File: config.mk
export PLATFORM = asap7
export DESIGN_NAME = fetch_prefetch_unit
export DESIGN_NICKNAME = d
export VERILOG_FILES = /design/src/rtl/fetch_prefetch_unit.sv
export SDC_FILE = /design/constraint.sdc
export NUM_CORES = 1
export LEC_CHECK = 0
export BUFFER_PORTS_ARGS = -buffer_cell BUFx2_ASAP7_75t_R
export CAP_MARGIN = 20
export CORE_AREA = 1 1 18.3 18.5
export CORNER = BC
export DETAILED_ROUTE_END_ITERATION = 7
export DIE_AREA = 0 0 19.3 19.5
export PLACE_DENSITY = 0.79
export SYNTH_ARGS = -nofsm -noshare
export SYNTH_HDL_FRONTEND = slang
export SYNTH_SLANG_ARGS = --single-unit
File: constraint.sdc
# times in ps, capacitances in fF
create_clock -name clock -period 271 [get_ports clock]
set_clock_uncertainty 5 [all_clocks]
set_input_delay 54.2 -clock clock [delete_from_list [all_inputs] [get_ports clock]]
set_output_delay 54.2 -clock clock [all_outputs]
set_load 5 [all_outputs]
File: src/rtl/fetch_prefetch_unit.sv
// fetch_prefetch_unit
//   Instruction fetch stage. Owns the PC, issues word fetches to instruction
//   memory (valid/ready request, in-order responses) and buffers returned
//   instructions in a small FIFO presented to decode with a valid/ready handshake.
//   A redirect flushes the FIFO, reloads the PC and drops every response still
//   in flight for the old stream.
//
// Optional feature macro: FETCH_MISALIGN_CHECK_EN
//   Defined:   a redirect to a non-word-aligned PC enters a sticky fault state
//              (fetch_fault=1, no fetching) until an aligned redirect or reset.
//   Undefined: fetch_fault is tied 0 and redirect_pc[1:0] is forced to 00.
//
// Ports:
//   clock, reset_n                      clock (rising edge), async active-low reset
//   imem_req_valid/ready/addr           fetch request channel
//   imem_resp_valid/data                in-order fetch responses
//   inst_valid/ready, inst, inst_pc     FIFO head towards decode
//   redirect_valid, redirect_pc         PC redirect from the execute side
//   fetch_fault                         misaligned-redirect flag
module fetch_prefetch_unit #(
    parameter logic [31:0] INITIAL_PC      = 32'h0040_0000,
    parameter int unsigned FIFO_DEPTH      = 2,
    parameter int unsigned MAX_OUTSTANDING = 2
) (
    input  logic        clock,
    input  logic        reset_n,
    output logic        imem_req_valid,
    input  logic        imem_req_ready,
    output logic [31:0] imem_req_addr,
    input  logic        imem_resp_valid,
    input  logic [31:0] imem_resp_data,
    output logic        inst_valid,
    input  logic        inst_ready,
    output logic [31:0] inst,
    output logic [31:0] inst_pc,
    input  logic        redirect_valid,
    input  logic [31:0] redirect_pc,
    output logic        fetch_fault
);
    localparam int unsigned   PW        = $clog2(FIFO_DEPTH);
    localparam int unsigned   CW        = $clog2(FIFO_DEPTH + 1);
    localparam logic [CW-1:0] DEPTH_C   = CW'(FIFO_DEPTH);
    localparam logic [CW-1:0] MAX_OUT_C = CW'(MAX_OUTSTANDING);

    typedef enum logic [1:0] {StFetch, StFlush, StFault} state_e;

    state_e        state_q;
    logic          active_q;  // keeps imem_req_valid low while reset is asserted
    logic [31:0]   fetch_pc_q;
    logic [31:0]   resp_pc_q;
    logic [CW-1:0] outstanding_q;
    logic [CW-1:0] drop_cnt_q;
    logic [CW-1:0] count_q;
    logic [PW-1:0] rd_ptr_q;
    logic [PW-1:0] wr_ptr_q;
    logic [31:0]   buf_inst_q [FIFO_DEPTH];
    logic [31:0]   buf_pc_q   [FIFO_DEPTH];

    logic [CW:0]   credits_used;
    logic [CW-1:0] outstanding_nx;
    logic [CW-1:0] count_nx;
    logic          accept;
    logic          push;
    logic          pop;
    logic          misaligned;
    logic [31:0]   redirect_target;

`ifdef FETCH_MISALIGN_CHECK_EN
    logic fault_q;
    assign misaligned      = (redirect_pc[1:0] != 2'b00);
    assign redirect_target = redirect_pc;
    assign fetch_fault     = fault_q;
`else
    logic unused_redirect_lsbs;
    assign unused_redirect_lsbs = ^redirect_pc[1:0];
    assign misaligned           = 1'b0;
    assign redirect_target      = {redirect_pc[31:2], 2'b00};
    assign fetch_fault          = 1'b0;
`endif

    // Every issued request reserves a FIFO slot, so the FIFO can never overflow.
    assign credits_used   = {1'b0, outstanding_q} + {1'b0, count_q};
    assign imem_req_valid = active_q && (state_q == StFetch)
                            && (credits_used < {1'b0, DEPTH_C})
                            && (outstanding_q < MAX_OUT_C);
    assign imem_req_addr  = fetch_pc_q;

    assign inst_valid = (count_q != '0);
    assign inst       = buf_inst_q[rd_ptr_q];
    assign inst_pc    = buf_pc_q[rd_ptr_q];

    assign accept = imem_req_valid && imem_req_ready;
    assign pop    = inst_valid && inst_ready;
    // Responses in a redirect cycle belong to the old stream and are never kept.
    assign push   = imem_resp_valid && (drop_cnt_q == '0) && !redirect_valid
                    && (state_q != StFault);

    assign outstanding_nx = outstanding_q + CW'(accept) - CW'(imem_resp_valid);
    assign count_nx       = count_q + CW'(push) - CW'(pop);

    always_ff @(posedge clock or negedge reset_n) begin
        if (!reset_n) begin
            state_q       <= StFetch;
            active_q      <= 1'b0;
            fetch_pc_q    <= INITIAL_PC;
            resp_pc_q     <= INITIAL_PC;
            outstanding_q <= '0;
            drop_cnt_q    <= '0;
            count_q       <= '0;
            rd_ptr_q      <= '0;
            wr_ptr_q      <= '0;
            for (int unsigned i = 0; i < FIFO_DEPTH; i++) begin
                buf_inst_q[i] <= '0;
                buf_pc_q[i]   <= '0;
            end
`ifdef FETCH_MISALIGN_CHECK_EN
            fault_q       <= 1'b0;
`endif
        end else begin
            active_q      <= 1'b1;
            outstanding_q <= outstanding_nx;
            if (redirect_valid) begin
                // Everything still in flight after this cycle is stale.
                count_q    <= '0;
                rd_ptr_q   <= '0;
                wr_ptr_q   <= '0;
                fetch_pc_q <= redirect_target;
                resp_pc_q  <= redirect_target;
                drop_cnt_q <= outstanding_nx;
                if (misaligned) begin
                    state_q <= StFault;
                end else if (outstanding_nx != '0) begin
                    state_q <= StFlush;
                end else begin
                    state_q <= StFetch;
                end
`ifdef FETCH_MISALIGN_CHECK_EN
                fault_q <= misaligned;
`endif
            end else begin
                if (accept) begin
                    fetch_pc_q <= fetch_pc_q + 32'd4;
                end
                if (imem_resp_valid && (drop_cnt_q != '0)) begin
                    drop_cnt_q <= drop_cnt_q - CW'(1);
                    if ((state_q == StFlush) && (drop_cnt_q == CW'(1))) begin
                        state_q <= StFetch;
                    end
                end
                if (push) begin
                    buf_inst_q[wr_ptr_q] <= imem_resp_data;
                    buf_pc_q[wr_ptr_q]   <= resp_pc_q;
                    wr_ptr_q             <= wr_ptr_q + PW'(1);
                    resp_pc_q            <= resp_pc_q + 32'd4;
                end
                if (pop) begin
                    rd_ptr_q <= rd_ptr_q + PW'(1);
                end
                count_q <= count_nx;
            end
        end
    end

`ifndef SYNTHESIS
    fifo_no_overflow: assert property (@(posedge clock) disable iff (!reset_n)
        !(push && !pop && (count_q == DEPTH_C)));
    resp_has_request: assert property (@(posedge clock) disable iff (!reset_n)
        !(imem_resp_valid && (outstanding_q == '0)));
`endif

endmodule
==> impl_metrics.ini, run 1 <==
[run_status]
status = complete, but fails checks
violations = negative setup slack

[clock_tree]
clock_path_buffers = 2
cts_buffers = 17
clk_latency_ps = 67
clk_pin_slew_ps = 14
clock-sinks = 194
htree_levels = 4
root_buffer = BUFx4
tritoncts = built

[worst_setup_path]
criticalPathCategory = reg -> out
critical_path.max_stage_delay_ps = 43
worstPathMaxFanout = 13
start_kind = flop
reg2reg_from = drop_cnt_q[0]
path_cells = BUFx6f, BUFx24, BUFx3, NAND2x2, OA21x2, BUFx3
critPathSlowestCell = DFFASRHQNx1
worstPathRequired_ps = 212
worstSetupEndpointType = output port
worstRegToRegCells = 6
arrival_ps = 218
cp_common_cell = BUFx3
r2r_setup_slack_ps = 8
r2r-end = buf_inst_q[37]

[route]
wl_m2_um = 1122
drc = 0
m3_length_um = 1637
viasPerCell = 6.849
firstDrtPassIters = 4
wl_m4_um = 404
wl_per_cell_um = 2.019
wl_um = 3239
drtAntennaViolNets = 0
num_vias = 10990
drt_iter0_markers = 288

[final_layout]
area_delta_synth_final_pct = 28.47
fillers = 1397
instances_no_fill = 1604
layout_common_cells = 195 x TIEHIx1, 194 x DFFASRHQNx1, 147 x BUFx2
final_nets = 1533
antenna_cells = 0
mostFrequentLayoutCell = TIEHIx1
drive_above_1_share_pct = 38.75

[sta]
slew_violations = 0
post-route-min-period_ps = 276.9
hold_viol_final = 0
relSlewSlack_pct = 65.04
finalCritPeriodShare_pct = 102.2
setup_ws_ps = -5.903
holdWs_ps = 4.561
tightest_slew_ps = 111.9
setup_viol = 13
grt_setup_unrepaired = yes
max_freq_mhz = 3611

[placement]
dpl.cell_count = 1490
io_buffer_count = 161
pre_cts_slack_ps = 0.4157
hpwl_um = 2159
gp_congestion = 0.5744

[synthesis]
synth_top_area_share_pct = 48.90
yosys.area_share.adder_pct = 0
ys_ff_latch = 194
avgSynthCellArea_um2 = 0.1452
synthFlopType = DFFASRHQNx1
netlist_instances = 1036
yosys-top-cells-area = DFFASRHQNx1 49%, OA21x2 6.7%, NAND2x1 6.6%, AO21x1 5.6%, XNOR2x2 3.8%
synth_compound_area_share_pct = 18.62
synth_cell_types = 31
synth-simple-area-share_pct = 20.48
yosys.area.top_type = DFFASRHQNx1
synth_warnings = 1
async_flop_share_pct = 100.0
yosysSeqAreaShare_pct = 48.90
synth_comb_area_leader = simple AND/OR/NAND/NOR gates
netlist_area_um2 = 150.4
synth_xor_area_share_pct = 5.128

[floorplanning]
die_x_um = 19.30
core-area_um2 = 297.7
die_height_um = 19.50
row_count = 64
die-area_um2 = 376.4
start_util_pct = 50.52
ios = 169

[worst_hold_path]
hold_class = in -> async

[grt]
grt.total_usage_pct = 9.931
grt_pass1_wl_um = 4860
grt_pass1_vias = 9846
grt_max_degree = 57
grt_remaining_overflow = 0

[power]
irDropWorstVdd_uv = 7453
power.density_nw_per_um2 = 27110
total_power_mw = 5.238
leakage_nw = 107.9

[run]
drv_cap = 0
synthesized netlist by cell type (5+ instances only):
cell         number
AO21x1           97
AND3x1           35
OAI21x1          34
XOR2x2           11
BUFx3             5
XNOR2x2          36
AND2x2           59
BUFx2            70
AOI21x1          32
DFFASRHQNx1     194
OR5x1            18
INVx1           105
NOR2x1           36
OR4x1            34
NAND2x1         113
OR2x2            12
OA21x2           99
OR3x1            26
area by class of cell:
| type | count | area, um^2 | area share [%] |
|---|---|---|---|
| Clock buffer | 19 | 3.776 | 1.954 |
| Clock inverter | 13 | 2.391 | 1.238 |
| Inverter | 105 | 4.593 | 2.377 |
| Multi-Input combinational cell | 659 | 68.26 | 35.33 |
| Sequential cell | 194 | 73.54 | 38.06 |
| Tap cell | 128 | 3.732 | 1.932 |
| Tie cell | 200 | 8.748 | 4.528 |
| Timing Repair Buffer | 286 | 28.17 | 14.58 |
cells by family after synthesis:
kind of cell           Yosys count
XOR/XNOR                        48
flip-flops                     194
AO/OA/AOI/OAI                  273
buffers and inverters          181
AND/OR/NAND/NOR                338
other                            2
metrics by stage:
| step | area (um^2) | TNS, ps | util (%) |
|---|---|---|---|
| floorplan | 159.1 | 0 | - |
| global placement | 173.9 | 0 | 58.43 |
| detailed placement | 173.9 | 0 | 58.43 |
| global route | 193.2 | -304.9 | 64.91 |
| finish | 193.2 | -30.67 | 64.91 |
| CTS | 185.7 | -7.273 | 62.38 |
worst max-delay path: cells and delay by family (launching register included):
kind	cells	cell delay, ps
buffers and inverters	4	76
flip-flops	1	43
AO/OA/AOI/OAI	1	18
AND/OR/NAND/NOR	1	7
worst max-delay path by stage:
stage                                from              to  slack (ps)  depth (start not counted)
after global routing             rd_ptr_q     inst_pc[21]         -13                          6
after CTS                        rd_ptr_q        inst[30]          -2                          5
after global placement    imem_resp_valid    buf_pc_q[11]           3                          7
after detailed placement  imem_resp_valid  buf_inst_q[57]         0.4                          7
final                            rd_ptr_q     inst_pc[21]          -6                          6
after floorplan              resp_pc_q[3]   resp_pc_q[30]          33                          5
per-layer routing:
metal	GRT usage, %	vias to the layer above	part of all wire [%]
M1	-	4063	-
M2	23.76	6007	35
M3	20.02	828	51
M4	2.877	87	12
M5	2.145	0	2.3
M6	0	0	0
M7	0	-	0
repair_timing:
item,in CTS,in global routing
setup buffers,3,24
endpoints found under the setup margin,59,62
hold buffers,47,1
hold endpoints to repair,111,2
pin swaps,14,4
resized for setup,31,136
gates cloned,2,5
sequential cells by signal (all words and copies together) (netlist names):
register / flops
active_q: 1
buf_inst_q: 64
buf_pc_q: 60
count_q: 2
drop_cnt_q: 2
imem_req_addr: 30
outstanding_q: 2
rd_ptr_q: 1
resp_pc_q: 30
state_q: 1
wr_ptr_q: 1
where the power goes:
group | switching, mW | internal, mW | total, mW
Clock | 0.446 | 0.429 | 0.875
Combinational | 1.20 | 1.32 | 2.51
Sequential | 0.312 | 1.54 | 1.85
Note: power is estimated with default switching activity, not from simulation.
==> run 2: changes to the inputs <==
--- a/config.mk
+++ b/config.mk
@@ -7,11 +7,11 @@
 export LEC_CHECK = 0
 export BUFFER_PORTS_ARGS = -buffer_cell BUFx2_ASAP7_75t_R
 export CAP_MARGIN = 20
-export CORE_AREA = 1 1 18.3 18.5
+export CORE_AREA = 2.5 2.5 22 22.2
 export CORNER = BC
 export DETAILED_ROUTE_END_ITERATION = 7
-export DIE_AREA = 0 0 19.3 19.5
-export PLACE_DENSITY = 0.79
+export DIE_AREA = 0 0 24.5 24.7
+export PLACE_DENSITY = 0.67
 export SYNTH_ARGS = -nofsm -noshare
 export SYNTH_HDL_FRONTEND = slang
 export SYNTH_SLANG_ARGS = --single-unit
==> run 2 against run 1 <==
  * Non-clock buffer count rose by 6
  * Critical endpoint is now inst_pc[25]
  * Combinational power barely moved
  * Clock power barely moved
  * The flow still finishes with violations (negative setup slack)
  * Power barely moved
==> impl_metrics.ini, run 2 (same netlist as run 1, synthesis figures left out) <==
[run_status]
status = complete, but fails checks
violations = negative setup slack

[clock_tree]
clock-sinks = 194
clk_pin_slew_ps = 16
cts_buffers = 17
clk_latency_ps = 67
htree_levels = 4
clock_path_buffers = 2
root_buffer = BUFx4
tritoncts = built

[placement]
io_buffer_count = 161
gp_congestion = 0.5645
hpwl_um = 2496
place_area_um2 = 174.8

[sta]
finalCritPeriodShare_pct = 101.8
slew_violations = 0
setup_tns_ps = -57.99
grt_setup_unrepaired = yes
hold_viol_final = 0
setup_ws_ps = -4.980
setup_viol = 25
relSlewSlack_pct = 58.46
post-route-min-period_ps = 276.0
tightest_slew_ps = 132.9
max_freq_mhz = 3623

[grt]
grt_busiest_layer = M2
grt_remaining_overflow = 0
grt_pass1_vias = 9834
grt_pass1_wl_um = 5431
grt_max_degree = 53
use_m4_pct = 3.567
grt.total_usage_pct = 7.002
grt.m2_usage_pct = 16.40
grt.m3_usage_pct = 12.90

[floorplanning]
ios = 169
core-area_um2 = 377.9
die-area_um2 = 605.2
die_height_um = 24.70
start_util_pct = 39.80
row_count = 72
die_x_um = 24.50

[final_layout]
design_area_um2 = 193.6
area_delta_synth_final_pct = 28.73
antenna_cells = 0
top_regs = buf_inst_q (64), buf_pc_q (60)
final_nets = 1539
layout_common_cells = 195 x TIEHIx1, 194 x DFFASRHQNx1, 148 x BUFx2
mostFrequentLayoutCell = TIEHIx1
drive_above_1_share_pct = 39.61
regMostFlops = buf_inst_q
largest_register_ffs = 64

[power]
power.internal_mw = 3.276
p_switching_mw = 1.965
power.density_nw_per_um2 = 27070
irDropWorstVdd_uv = 7573
p_sw_share_pct = 37.49
share_comb_of_total_power_pct = 48.2
seqPwrFrac_pct = 35.2
leakage_nw = 106.9
clockPowerShare_pct = 16.6

[worst_hold_path]
whs_endpoint = resp_pc_q[27]
hold_start = redirect_pc[27]
hold_class = in -> reg
worstHoldPathCells = 3

[route]
viasPerCell = 6.618
num_vias = 10760
drtAntennaViolNets = 0
wl_per_cell_um = 2.184
firstDrtPassIters = 3
drt_iter0_markers = 217
wl_um = 3551
drc = 0

[worst_setup_path]
reg2reg_from = imem_req_addr[14]
start_kind = flop
r2r-end = imem_req_addr[31]
worstPathRequired_ps = 212
worstRegToRegCells = 5
criticalPathCategory = reg -> out
worstPathMaxFanout = 13
worstSetupEndpointType = output port
arrival_ps = 217
r2r_setup_slack_ps = 18

[run]
drv_cap = 0
==> run 2: what timing repair did <==
item | CTS | global route
setup buffers | 4 | 23
gates cloned | 5 | 1
hold endpoints to repair | 106 | 7
resized for setup | 58 | 96
pin swaps | 15 | 20
endpoints found under the setup margin | 62 | 62
hold buffers | 47 | 3
==> run 2: final cells by class <==
type | count | area [um^2]
inverter | 105 | 4.593
timing repair buffer | 292 | 27.83
multi-input combinational | 659 | 68.79
tie | 200 | 8.748
fill | 1880 | 184.3
clock inverter | 13 | 2.187
sequential | 194 | 73.54
tap | 144 | 4.199
clock buffer | 19 | 3.718
==> run 2: how the worst max path moves through the flow <==
stage | from | to | slack [ps] | cells past startpoint
floorplan | resp_pc_q[3] | resp_pc_q[30] | 33 | 5
global placement | imem_resp_valid | resp_pc_q[30] | 20 | 6
detailed placement | imem_resp_valid | resp_pc_q[30] | 20 | 6
CTS | rd_ptr_q | inst_pc[21] | -5 | 5
global route | rd_ptr_q | inst_pc[25] | -13 | 6
finish | rd_ptr_q | inst_pc[25] | -5 | 6
==> run 2: critical path, stage by stage (launching register included) <==
cell and delay [ps]:
DFFASRHQNx1 43, BUFx6f 19, BUFx24 20, BUFx12f 19, NAND2x2 7, OA21x2 18, BUFx6f 14
==> run 2: power by group through the flow <==
| stage | combinational (mW) | clock, mW | sequential (mW) |
|---|---|---|---|
| 4_1_cts | 2.35 | 0.883 | 1.82 |
| 3_3_place_gp | 2.19 | 0 | 1.82 |
| 5_1_grt | 2.64 | 0.918 | 1.87 |
| 2_1_floorplan | 1.74 | 0 | 1.80 |
| 3_5_place_dp | 2.20 | 0 | 1.83 |
| 6_report | 2.52 | 0.873 | 1.84 |
==> run 2: routing by layer <==
| layer | vias up | wire (um) |
|---|---|---|
| M1 | 4076 | - |
| M2 | 5941 | 1345 |
| M3 | 658 | 1618 |
| M4 | 86 | 478 |
| M5 | 0 | 108 |
| M6 | 0 | 0 |
| M7 | - | 0 |
==> run 2: metrics by stage <==
step / setup slack (ps) / util [%] / cells / power, mW / hold slack (ps)
global route: -13.00 / 51.23 / 1626 / 5.428 / 0.1172
global placement: 20.01 / 46.27 / 1511 / 4.013 / 34.57
detailed placement: 20.12 / 46.27 / 1511 / 4.033 / 35.05
floorplan: 33.12 / - / 1234 / 3.540 / 23.41
finish: -4.980 / 51.23 / 1626 / 5.241 / 6.021
CTS: -4.568 / 49.66 / 1599 / 5.058 / 0.05193
==> run 3: changes to the inputs <==
--- a/config.mk
+++ b/config.mk
@@ -9,9 +9,9 @@
 export CAP_MARGIN = 20
 export CORE_AREA = 2.5 2.5 22 22.2
 export CORNER = BC
+export CTS_BUF_LIST = BUFx2_ASAP7_75t_R BUFx4_ASAP7_75t_R BUFx8_ASAP7_75t_R
 export DETAILED_ROUTE_END_ITERATION = 7
 export DIE_AREA = 0 0 24.5 24.7
-export PLACE_DENSITY = 0.67
 export SYNTH_ARGS = -nofsm -noshare
 export SYNTH_HDL_FRONTEND = slang
 export SYNTH_SLANG_ARGS = --single-unit
==> run 3 against run 2 <==
  * Power fell by 7.1%
  * Hold slack got worse by 0.97 ps
  * Critical path type unchanged
  * Sequential share of layout area rose by 1.6 points
  * Worst setup slack improved by 0.89 ps
  * The run still ends with negative setup slack unresolved
  * Die area did not move
  * Critical path depth fell by 2
  * Clock power fell by 16%
  * Core utilization fell by 2.1 points
  * Global-route usage barely moved
  * Sequential power barely moved
==> impl_metrics.ini, run 3 (same netlist as run 1, synthesis figures left out) <==
[grt]
grt.m3_usage_pct = 13.25
grt.m2_usage_pct = 15.83
grt_remaining_overflow = 0
grt_busiest_layer = M2
grt_pass1_vias = 9671
use_m4_pct = 3.419
grt_pass1_wl_um = 5409
grt.total_usage_pct = 7.014
grt_max_degree = 53

[worst_setup_path]
critical_path.max_stage_delay_ps = 52
worstSetupStartpoint = rd_ptr_q
path_cells = BUFx10, NAND2x1, OA21x2, BUFx2
r2r-end = imem_req_addr[31]
worstPathMaxFanout = 36
cp_top_family = flip-flops
path_depth = 4
worstRegToRegCells = 5
criticalPathCategory = reg -> out
start_kind = flop
reg2reg_from = imem_req_addr[15]
critPathSlowestCell = DFFASRHQNx1
worstPathRequired_ps = 212
arrival_ps = 216
r2r_setup_slack_ps = 17
endpoint = inst_pc[24]
path_buf_inv = 2
worstSetupEndpointType = output port

[clock_tree]
clk_pin_slew_ps = 15
tritoncts = built
htree_levels = 4
clock_path_buffers = 2
root_buffer = BUFx4
clock-sinks = 194
cts_buffers = 17
clk_latency_ps = 63

[power]
power.density_nw_per_um2 = 26230
leakage_nw = 94.66
irDropWorstVdd_uv = 8296

[sta]
slew_violations = 0
setup_ws_ps = -4.094
max_freq_mhz = 3635
relSlewSlack_pct = 52.24
hold_viol_final = 0
post-route-min-period_ps = 275.1
tightest_slew_ps = 152.8
finalCritPeriodShare_pct = 101.5
holdWs_ps = 5.051
grt_setup_unrepaired = yes
setup_viol = 12

[placement]
hpwl_um = 2621
io_buffer_count = 161
place_area_um2 = 174.8
pre_cts_slack_ps = 15.87
gp_congestion = 0.5484

[final_layout]
largest_register_ffs = 64
final_nets = 1513
utilization_pct = 49.13
layout_common_cells = 195 x TIEHIx1, 194 x DFFASRHQNx1, 177 x BUFx2
drive_above_1_share_pct = 36.47
antenna_cells = 0
mostFrequentLayoutCell = TIEHIx1
top_regs = buf_inst_q (64), buf_pc_q (60)
regMostFlops = buf_inst_q
design_area_um2 = 185.7
area_delta_synth_final_pct = 23.46

[floorplanning]
row_count = 72
die-area_um2 = 605.2
ios = 169
die_height_um = 24.70
die_x_um = 24.50
core-area_um2 = 377.9
start_util_pct = 39.80

[route]
viasPerCell = 6.635
drtAntennaViolNets = 0
firstDrtPassIters = 4
drt_iter0_markers = 174
num_vias = 10620
wl_per_cell_um = 2.212
drc = 0
wl_um = 3539

[worst_hold_path]
hold_class = in -> reg
worstHoldPathCells = 3

[run_status]
status = complete, but fails checks
violations = negative setup slack

[run]
drv_cap = 0
-- run 3: worst min-delay path by stage --
stage / startpoint / endpoint
floorplan: reset_n / imem_req_addr[22]
global placement: buf_pc_q[54] / buf_pc_q[54]
detailed placement: buf_pc_q[50] / buf_pc_q[50]
CTS: redirect_pc[28] / imem_req_addr[28]
global route: redirect_pc[21] / imem_req_addr[21]
finish: redirect_pc[9] / imem_req_addr[9]
-- run 3: worst min-delay path: stages --
cell     delay, ps
BUFx2           11
NAND2x1         11
OAI21x1          7
-- run 3: metal layers --
layer | part of all wire (%) | routed length [um]
M2 | 38 | 1362
M3 | 46 | 1641
M4 | 12 | 413
M5 | 3.4 | 122
M6 | 0 | 0
M7 | 0 | 0
-- run 3: metrics by stage --
step,std cells,setup TNS (ps),power (mW)
after CTS,1598,-22.17,4.797
after global routing,1600,-304.1,5.053
after detailed placement,1518,0,4.030
after floorplan,1234,0,3.540
after global placement,1518,0,4.013
final,1600,-25.29,4.870
-- run 3: where the power goes --
group / switching, mW / internal [mW]
Combinational: 1.16 / 1.16
Sequential: 0.290 / 1.53
Clock: 0.417 / 0.315
-- run 3: cell type report --
class	instances	area, um^2
sequential	194	73.54
tie	200	8.748
clock inverter	14	1.677
clock buffer	18	2.974
fill	2024	192.2
timing repair buffer	266	22.91
multi-input combinational	659	67.04
tap	144	4.199
inverter	105	4.593
-- run 3: timing repair --
item                                    CTS  global route
setup buffers                             3             0
pin swaps                                 0             2
gates cloned                              2             1
endpoints found under the setup margin   42            54
endpoints found under the hold margin    86             1
gates resized for setup                  14            68
hold buffers                             43             1
